**src/rtl/mp32_store_unit_if.sv**
```systemverilog
// Store-unit bus: MEM-stage store request on one side, data-memory write port on the other.
interface mp32_store_unit_if;
    logic        MemWrite;
    logic [1:0]  StoreSize;
    logic [31:0] Addr;
    logic [31:0] WDataIn;
    logic        mem_ack;
    logic        mem_req;
    logic [31:0] mem_addr;
    logic [31:0] mem_wdata;
    logic [3:0]  mem_be;
    logic        Stall;
    logic        Done;
    logic        AddrErr;
    logic        BusErr;

    modport master (
        output MemWrite, StoreSize, Addr, WDataIn, mem_ack,
        input  mem_req, mem_addr, mem_wdata, mem_be, Stall, Done, AddrErr, BusErr
    );

    modport slave (
        input  MemWrite, StoreSize, Addr, WDataIn, mem_ack,
        output mem_req, mem_addr, mem_wdata, mem_be, Stall, Done, AddrErr, BusErr
    );
endinterface

```
**src/rtl/mp32_store_unit.sv**
```systemverilog
// MP32 store unit: alignment check, byte-lane steering and a timed write handshake
// to data memory, stalling the pipeline while a store is outstanding.
module mp32_store_unit #(
    parameter int TIMEOUT = 15
) (
    input  logic                clk,
    input  logic                reset_n,
    mp32_store_unit_if.slave    bus
);

    typedef enum logic [1:0] {IDLE, REQ, ERR} state_t;

    localparam logic [3:0] LP_LAST = 4'(TIMEOUT - 1);

    state_t      r_state;
    logic [3:0]  r_cnt;
    logic        r_mem_req;
    logic [31:0] r_mem_addr;
    logic [31:0] r_mem_wdata;
    logic [3:0]  r_mem_be;
    logic        r_done;
    logic        r_addr_err;
    logic        r_bus_err;

    logic        w_aligned;
    logic [3:0]  w_be;
    logic [31:0] w_wdata;

    // Lane steering: narrow stores are replicated across the word so memory picks by be.
    always_comb begin
        w_aligned = 1'b0;
        w_be      = 4'b0000;
        w_wdata   = bus.WDataIn;
        case (bus.StoreSize)
            2'b00: begin
                w_aligned = (bus.Addr[1:0] == 2'b00);
                w_be      = 4'b1111;
                w_wdata   = bus.WDataIn;
            end
            2'b01: begin
                w_aligned = ~bus.Addr[0];
                w_be      = bus.Addr[1] ? 4'b1100 : 4'b0011;
                w_wdata   = {2{bus.WDataIn[15:0]}};
            end
            2'b10: begin
                w_aligned = 1'b1;
                w_be      = 4'b0001 << bus.Addr[1:0];
                w_wdata   = {4{bus.WDataIn[7:0]}};
            end
            default: begin
                w_aligned = 1'b0;
                w_be      = 4'b0000;
                w_wdata   = bus.WDataIn;
            end
        endcase
    end

    always_ff @(posedge clk or negedge reset_n) begin
        if (!reset_n) begin
            r_state     <= IDLE;
            r_cnt       <= 4'd0;
            r_mem_req   <= 1'b0;
            r_mem_addr  <= 32'd0;
            r_mem_wdata <= 32'd0;
            r_mem_be    <= 4'b0000;
            r_done      <= 1'b0;
            r_addr_err  <= 1'b0;
            r_bus_err   <= 1'b0;
        end else begin
            r_done     <= 1'b0;
            r_addr_err <= 1'b0;
            r_bus_err  <= 1'b0;
            case (r_state)
                IDLE: begin
                    if (bus.MemWrite) begin
                        if (w_aligned) begin
                            r_mem_addr  <= {bus.Addr[31:2], 2'b00};
                            r_mem_wdata <= w_wdata;
                            r_mem_be    <= w_be;
                            r_mem_req   <= 1'b1;
                            r_cnt       <= 4'd0;
                            r_state     <= REQ;
                        end else begin
                            r_addr_err <= 1'b1;
                            r_state    <= ERR;
                        end
                    end
                end
                REQ: begin
                    // Ack is checked first so an ack on the last allowed cycle still completes.
                    if (bus.mem_ack) begin
                        r_mem_req <= 1'b0;
                        r_mem_be  <= 4'b0000;
                        r_done    <= 1'b1;
                        r_state   <= IDLE;
                    end else if (r_cnt == LP_LAST) begin
                        r_mem_req <= 1'b0;
                        r_mem_be  <= 4'b0000;
                        r_bus_err <= 1'b1;
                        r_state   <= IDLE;
                    end else begin
                        r_cnt <= r_cnt + 4'd1;
                    end
                end
                ERR: begin
                    r_state <= IDLE;
                end
                default: begin
                    r_state <= IDLE;
                end
            endcase
        end
    end

    assign bus.mem_req   = r_mem_req;
    assign bus.mem_addr  = r_mem_addr;
    assign bus.mem_wdata = r_mem_wdata;
    assign bus.mem_be    = r_mem_be;
    assign bus.Done      = r_done;
    assign bus.AddrErr   = r_addr_err;
    assign bus.BusErr    = r_bus_err;
    assign bus.Stall     = (r_state == REQ) || ((r_state == IDLE) && bus.MemWrite && w_aligned);

endmodule

```
**src/flat_wrapper.sv**
```systemverilog
// flat-port wrapper written by rule: the top's interface ports become plain ports
module mp32_store_unit_flat 
#(
    parameter int TIMEOUT = 15
)
  (clk, reset_n, bus_MemWrite, bus_StoreSize, bus_Addr, bus_WDataIn, bus_mem_ack, bus_mem_req, bus_mem_addr, bus_mem_wdata, bus_mem_be, bus_Stall, bus_Done, bus_AddrErr, bus_BusErr);
  mp32_store_unit_if bus_i ();
  input  logic clk;
  input  logic reset_n;
  input wire logic [$bits(bus_i.MemWrite)-1:0] bus_MemWrite;
  input wire logic [$bits(bus_i.StoreSize)-1:0] bus_StoreSize;
  input wire logic [$bits(bus_i.Addr)-1:0] bus_Addr;
  input wire logic [$bits(bus_i.WDataIn)-1:0] bus_WDataIn;
  input wire logic [$bits(bus_i.mem_ack)-1:0] bus_mem_ack;
  output wire logic [$bits(bus_i.mem_req)-1:0] bus_mem_req;
  output wire logic [$bits(bus_i.mem_addr)-1:0] bus_mem_addr;
  output wire logic [$bits(bus_i.mem_wdata)-1:0] bus_mem_wdata;
  output wire logic [$bits(bus_i.mem_be)-1:0] bus_mem_be;
  output wire logic [$bits(bus_i.Stall)-1:0] bus_Stall;
  output wire logic [$bits(bus_i.Done)-1:0] bus_Done;
  output wire logic [$bits(bus_i.AddrErr)-1:0] bus_AddrErr;
  output wire logic [$bits(bus_i.BusErr)-1:0] bus_BusErr;
  assign bus_i.MemWrite = bus_MemWrite;
  assign bus_i.StoreSize = bus_StoreSize;
  assign bus_i.Addr = bus_Addr;
  assign bus_i.WDataIn = bus_WDataIn;
  assign bus_i.mem_ack = bus_mem_ack;
  assign bus_mem_req = bus_i.mem_req;
  assign bus_mem_addr = bus_i.mem_addr;
  assign bus_mem_wdata = bus_i.mem_wdata;
  assign bus_mem_be = bus_i.mem_be;
  assign bus_Stall = bus_i.Stall;
  assign bus_Done = bus_i.Done;
  assign bus_AddrErr = bus_i.AddrErr;
  assign bus_BusErr = bus_i.BusErr;
  mp32_store_unit #(.TIMEOUT(TIMEOUT)) u_core (.clk(clk), .reset_n(reset_n), .bus(bus_i));
endmodule
```
**config.mk**
```make
export PLATFORM = asap7
export DESIGN_NAME = mp32_store_unit_flat
export DESIGN_NICKNAME = d
export VERILOG_FILES = /design/src/rtl/mp32_store_unit_if.sv /design/src/rtl/mp32_store_unit.sv /design/src/flat_wrapper.sv
export SDC_FILE = /design/constraint.sdc
export NUM_CORES = 1
export LEC_CHECK = 0
export BUFFER_PORTS_ARGS = -buffer_cell BUFx2_ASAP7_75t_R
export CORE_MARGIN = 0.75
export CORE_UTILIZATION = 56
export CORNER = TC
export CTS_BUF_LIST = BUFx8_ASAP7_75t_R BUFx16f_ASAP7_75t_R
export CTS_CLUSTER_SIZE = 24
export DETAILED_ROUTE_END_ITERATION = 8
export PLACE_DENSITY = 0.89
export SKIP_LAST_GASP = 1
export SLEW_MARGIN = 20
export SYNTH_ARGS = -nofsm -noshare
export SYNTH_HDL_FRONTEND = slang
export SYNTH_SLANG_ARGS = --single-unit
```
**constraint.sdc**
```tcl
# times in ps, capacitances in fF
create_clock -name clk -period 715 [get_ports clk]
set_input_delay 143 -clock clk [delete_from_list [all_inputs] [get_ports clk]]
set_output_delay 143 -clock clk [all_outputs]
set_load 0.5 [all_outputs]
```
==> flow_metrics.py, run 1 <==
metrics = {
    "clock_tree": {
        "cts_setup_buffers": 0,
        "cts_hold_buf": 0,
        "cts_sinks": 76,
        "ctsResizeCount": 0,
        "cts_tree": "built",
        "insertion_delay_ps": 53,
        "ctsLongestPathBuffers": 2,
        "clkTransAtPathRegs_ps": 16,
        "numCtsBuffers": 9,
        "cts_max_level": 3,
        "cts-root-buf": "BUFx8",
    },
    "timing": {
        "fin_setup_tns_ps": 0,
        "slew_headroom_pct": 38.12,
        "tightest_slew_ps": 198.0,
        "report.final.slew_viol_count": 0,
        "hold_ws_ps": 56.63,
        "finalCritPeriodShare_pct": 66.20,
        "timing.final.crit_period_ps": 473.3,
        "hold_violations": 0,
        "fmax_mhz": 2113,
        "fin_skew_ps": 2.727,
        "rsz0062_at_grt": "no",
        "setup_violations": 0,
    },
    "status": {
        "status": "finished, final reports clean",
    },
    "die": {
        "core_um2": 100.3,
        "die-area_um2": 133.6,
        "die_x_um": 11.56,
        "start_util_pct": 56.45,
        "io_pins": 143,
        "rows": 37,
        "dieHeight_um": 11.56,
    },
    "drt": {
        "drt_iter0_drc": 93,
        "vias": 4469,
        "postRouteAntennaNets": 0,
        "wl_m2_um": 397,
        "routed-wl-m4_um": 199,
        "route.m3.wl_um": 590,
        "routed_wl_mm": 1.246,
        "post-route-drc-count": 0,
        "via_per_inst": 6.303,
        "wire_per_inst_um": 1.757,
        "first_pass_iters": 4,
    },
    "hold_path": {
        "holdPathStages": 1,
        "hp-class": "flip-flop to flip-flop",
    },
    "critical_path": {
        "critPathMaxStageDelay_ps": 51,
        "crit_slowest_cell": "BUFx2",
        "crit_type": "input pin to primary output",
        "arrival_ps": 330,
        "end_kind": "primary output",
        "cp.required_ps": 572,
        "crit_chain": "BUFx2, OR2x2, AO21x2, AO21x2, NAND2x1, BUFx2",
        "rr_worst_depth": 8,
        "start_kind": "input pin",
        "crit_fanout": 27,
    },
    "power_and_ir_drop": {
        "p_leak_nw": 51.54,
        "power_density_mw_per_mm2": 5568,
        "vdd_drop_max_uv": 2585,
    },
    "logic_synthesis": {
        "avgSynthCellArea_um2": 0.1342,
        "synth_async_sr_flop_share_pct": 100.0,
        "ys_types": 24,
        "synth-seq-cells": 76,
        "synth_ff_type": "DFFASRHQNx1",
        "netlist_instances": 422,
        "seq_area_frac_synth_pct": 50.86,
        "synth_area_um2": 56.64,
        "synth_warnings": 1,
    },
    "cells_and_area": {
        "nNetsFinal": 702,
        "layout_commonest_cell": "BUFx2",
        "stdcell_count": 709,
        "fill_cells": 533,
        "final_cell_mix": "BUFx2, INVx1, DFFASRHQNx1, TIEHIx1, AO21x1",
        "area_growth_syn_to_layout_pct": 29.76,
        "drive_above_1_share_pct": 38.58,
        "antenna_cells": 0,
    },
    "grt": {
        "grt_max_degree": 77,
        "overflow": 0,
        "grt_pass1_wl_mm": 1.989,
        "grt_pass1_vias": 4294,
        "grt_use_total_pct": 11.49,
    },
    "placed_design": {
        "hpwl_um": 958.9,
        "portBuffers": 140,
        "gp_congestion": 0.5554,
        "dp.cells": 691,
    },
    "run": {
        "maxCapViolCount": 0,
    },
}
==> layer usage <==
metal / vias to the layer above / share of wire, % / track usage [%]
M1: 1658 / - / -
M2: 2363 / 32 / 25.69
M3: 377 / 47 / 22.35
M4: 71 / 16 / 4.700
M5: 0 / 4.7 / 4.198
M6: 0 / 0 / 0
M7: - / 0 / 0
==> Yosys cell counts (all sizes together), types with 4 or more instances <==
cell type	count	area, µm²
AND2	38	3.324
AND3	5	0.4374
AO21	45	3.951
AOI21	17	1.983
BUF	25	2.100
DFFASRHQN	76	28.81
INV	104	4.549
NAND2	29	2.595
OA21	11	1.123
OA211	27	3.149
OAI21	12	1.400
OR2	4	0.3499
OR3	11	0.9623
OR4	8	0.8165
==> state kept, by name (all words and copies together) (netlist names) <==
name,flops
u_core.bus.Done,1
u_core.bus.mem_be,4
u_core.bus.mem_req,1
u_core.bus.AddrErr,1
u_core.r_state,2
u_core.r_cnt,4
u_core.bus.mem_addr,30
u_core.bus.BusErr,1
u_core.bus.mem_wdata,32
==> layout make-up <==
class	count	area (µm²)	area share, %
Sequential cell	76	28.81	39.20
Multi-Input combinational cell	215	21.11	28.72
Timing Repair Buffer	148	11.49	15.63
Inverter	104	4.549	6.189
Tie cell	78	3.412	4.642
Tap cell	74	2.158	2.936
Clock buffer	10	1.750	2.380
Clock inverter	4	0.2187	0.2976
==> cells by family after synthesis <==
group | synth area share, %
buf+inv | 11.74
compound gates | 21.52
other cells | 0.1544
xor+xnor | 0.2831
flops | 50.86
simple gates | 15.44
==> worst paths after layout <==
path	startpoint	end	slack, ps
setup / recovery	bus_StoreSize[1]	bus_Stall	242
hold / removal	u_core.bus.mem_be[3]	u_core.bus.mem_be[3]	57
setup reg to reg	u_core.r_state[0]	u_core.bus.mem_addr[10]	356
hold reg to reg	u_core.bus.mem_be[3]	u_core.bus.mem_be[3]	57
max in group asynchronous	reset_n	u_core.bus.mem_be[2]	520
min in group asynchronous	reset_n	u_core.bus.mem_addr[10]	97
==> critical path, delay by kind of cell <==
family / cells / cell delay [ps]
and+or+nand+nor: 2 / 49
buffers and inverters: 2 / 72
AOI/OAI and AO/OA: 2 / 64
==> stage by stage <==
stage	utilization, %	area, µm²	power [mW]	worst slack [ps]
CTS	72.32	72.56	0.4092	241.2
floorplan	-	59.97	0.2615	264.8
global route	73.25	73.50	0.4246	235.2
finish	73.25	73.50	0.4093	241.7
global placement	70.36	70.60	0.3159	222.3
detailed placement	70.36	70.60	0.3195	210.7
==> report_power, final <==
group	internal (mW)	total, mW	leakage, nW	switching (mW)
Sequential	0.162	0.183	13.0	0.0210
Clock	0.0486	0.0908	2.57	0.0422
Combinational	0.0722	0.135	36.0	0.0629
Total	0.283	0.409	51.5	0.126
Note: power is estimated with default switching activity, not from simulation.
==> run 2, diff against run 1 <==
--- a/config.mk
+++ b/config.mk
@@ -7,12 +7,12 @@
 export LEC_CHECK = 0
 export BUFFER_PORTS_ARGS = -buffer_cell BUFx2_ASAP7_75t_R
 export CORE_MARGIN = 0.75
-export CORE_UTILIZATION = 56
+export CORE_UTILIZATION = 52
 export CORNER = TC
 export CTS_BUF_LIST = BUFx8_ASAP7_75t_R BUFx16f_ASAP7_75t_R
 export CTS_CLUSTER_SIZE = 24
 export DETAILED_ROUTE_END_ITERATION = 8
-export PLACE_DENSITY = 0.89
+export PLACE_DENSITY = 0.84
 export SKIP_LAST_GASP = 1
 export SLEW_MARGIN = 20
 export SYNTH_ARGS = -nofsm -noshare
==> constraint.sdc (replaced) <==
# times in ps, capacitances in fF
create_clock -name clk -period 450 [get_ports clk]
set_input_delay 90 -clock clk [delete_from_list [all_inputs] [get_ports clk]]
set_output_delay 90 -clock clk [all_outputs]
set_load 0.5 [all_outputs]
==> flow_metrics.py, run 2 (same netlist as run 1, synthesis figures left out) <==
metrics = {
    "clock_tree": {
        "cts-root-buf": "BUFx8",
        "cts_setup_buffers": 0,
        "ctsResizeCount": 0,
        "numCtsBuffers": 9,
        "clkTransAtPathRegs_ps": 16,
        "cts_max_level": 3,
        "cts_sinks": 76,
        "cts_hold_buf": 0,
        "cts_tree": "built",
        "ctsLongestPathBuffers": 2,
        "insertion_delay_ps": 53,
    },
    "timing": {
        "timing.final.crit_period_ps": 364.1,
        "fin_skew_ps": 2.906,
        "slew_headroom_pct": 58.15,
        "tightest_slew_ps": 133.9,
        "setup_violations": 0,
        "fin_setup_tns_ps": 0,
        "rsz0062_at_grt": "no",
        "fmax_mhz": 2746,
        "finalCritPeriodShare_pct": 80.91,
        "report.final.slew_viol_count": 0,
        "hold_violations": 0,
    },
    "critical_path": {
        "rr_worst_depth": 6,
        "end_kind": "primary output",
        "timing.rr.end": "u_core.bus.mem_wdata[28]",
        "critPathBufInv": 2,
        "critPathMaxStageDelay_ps": 93,
        "crit_slowest_cell": "DFFASRHQNx1",
        "crit_type": "flip-flop to primary output",
        "crit_chain": "AND3x1, INVx1, AO21x2, NAND2x1, BUFx2",
        "crit_family": "flip-flops",
        "arrival_ps": 274,
        "worstSetupStartpoint": "u_core.r_state[0]",
        "start_kind": "flip-flop",
        "r2r_slack_ps": 126,
        "crit_fanout": 9,
        "cp.required_ps": 360,
        "r2r_start": "u_core.r_state[0]",
    },
    "grt": {
        "grt_util_m3_pct": 20.19,
        "use_m2_pct": 24.11,
        "grt_pass1_vias": 4183,
        "grt_use_total_pct": 10.68,
        "overflow": 0,
        "busiest_layer": "M2",
        "use_m4_pct": 4.145,
        "grt_max_degree": 77,
        "grt_pass1_wl_mm": 1.912,
    },
    "cells_and_area": {
        "drive_above_1_share_pct": 38.58,
        "layout_commonest_cell": "BUFx2",
        "fill_cells": 547,
        "nNetsFinal": 700,
        "antenna_cells": 0,
        "area_growth_syn_to_layout_pct": 30.04,
        "final_cell_mix": "BUFx2, INVx1, DFFASRHQNx1, TIEHIx1, AO21x1",
        "largest_reg_flops": 32,
    },
    "power_and_ir_drop": {
        "switching_share_pct": 30.78,
        "power_density_mw_per_mm2": 8980,
        "seq_power_share_pct": 44.1,
        "combPwrFrac_pct": 32.2,
        "internal_power_uw": 457.8,
        "clkPwrFrac_pct": 23.7,
        "vdd_drop_max_uv": 4027,
        "p_total_uw": 661.4,
        "p_leak_nw": 51.55,
        "p_switching_uw": 203.6,
    },
    "drt": {
        "vias": 4358,
        "via_per_inst": 6.129,
        "post-route-drc-count": 0,
        "wire_per_inst_um": 1.696,
        "postRouteAntennaNets": 0,
        "first_pass_iters": 3,
        "routed_wl_mm": 1.206,
        "drt_iter0_drc": 212,
    },
    "hold_path": {
        "hp-start": "bus_mem_ack",
        "worstHoldEndpoint": "u_core.bus.Done",
        "hp-class": "input pin to flip-flop",
        "holdPathStages": 2,
    },
    "placed_design": {
        "gp_congestion": 0.5716,
        "portBuffers": 140,
        "hpwl_um": 908.7,
    },
    "die": {
        "core_um2": 106.9,
        "io_pins": 143,
        "die_x_um": 11.94,
        "die-area_um2": 142.5,
        "rows": 38,
        "start_util_pct": 52.97,
        "dieHeight_um": 11.94,
    },
    "run": {
        "maxCapViolCount": 0,
    },
    "status": {
        "status": "finished, final reports clean",
    },
}
## run 2: cell types whose count changed in the layout (fill, tap and decap cells not counted)
cell,before,now
BUFx3,4,2
BUFx8,10,11
INVx2,3,2
INVx3,0,1
INVx4,0,1
## run 2: worst reg2reg max path, delay by kind of cell (launching register included)
family	cells	stage delay (ps)
buffers and inverters	2	50
DFF	1	93
AOI/OAI and AO/OA	2	41
and+or+nand+nor	2	121
## run 2: power by group through the flow
stage | clock network, mW | logic, mW | registers [mW]
5_1_grt | 0.165 | 0.227 | 0.295
3_5_place_dp | 0 | 0.211 | 0.296
4_1_cts | 0.157 | 0.212 | 0.292
6_report | 0.157 | 0.213 | 0.292
2_1_floorplan | 0 | 0.126 | 0.290
3_3_place_gp | 0 | 0.208 | 0.295
## run 2: through the flow
stage	hold WS (ps)	cells	setup slack [ps]	instance area, µm²	utilization [%]
detailed placement	56.72	693	80.96	70.77	66.18
finish	55.51	711	85.89	73.66	68.88
global route	54.79	711	76.65	73.66	68.88
floorplan	54.75	498	105.8	59.97	-
global placement	56.77	693	90.38	70.77	66.18
CTS	54.52	709	85.60	73.02	68.28
## run 2: final cells by class
cell class                 instances  area (µm²)  share of cell area [%]
inverter                         104       4.549                   6.176
clock inverter                     5      0.3208                  0.4355
tie                               78       3.412                   4.632
tap                               76       2.216                   3.009
clock buffer                      11       1.925                   2.613
sequential                        76       28.81                   39.11
multi-input combinational        215       21.11                   28.66
timing repair buffer             146       11.31                   15.36
## run 2: routing by layer
| layer | vias to the layer above | routed length, µm |
|---|---|---|
| M1 | 1656 | - |
| M6 | 0 | 0 |
| M5 | 2 | 66 |
| M4 | 64 | 193 |
| M7 | - | 0 |
| M3 | 345 | 544 |
| M2 | 2291 | 401 |
## run 2: worst max-delay path by stage
| stage | end | cells past startpoint |
|---|---|---|
| floorplan | bus_Stall | 7 |
| global placement | u_core.bus.mem_addr[24] | 7 |
| detailed placement | u_core.bus.mem_addr[24] | 7 |
| CTS | bus_Stall | 5 |
| global route | bus_Stall | 5 |
| finish | bus_Stall | 5 |
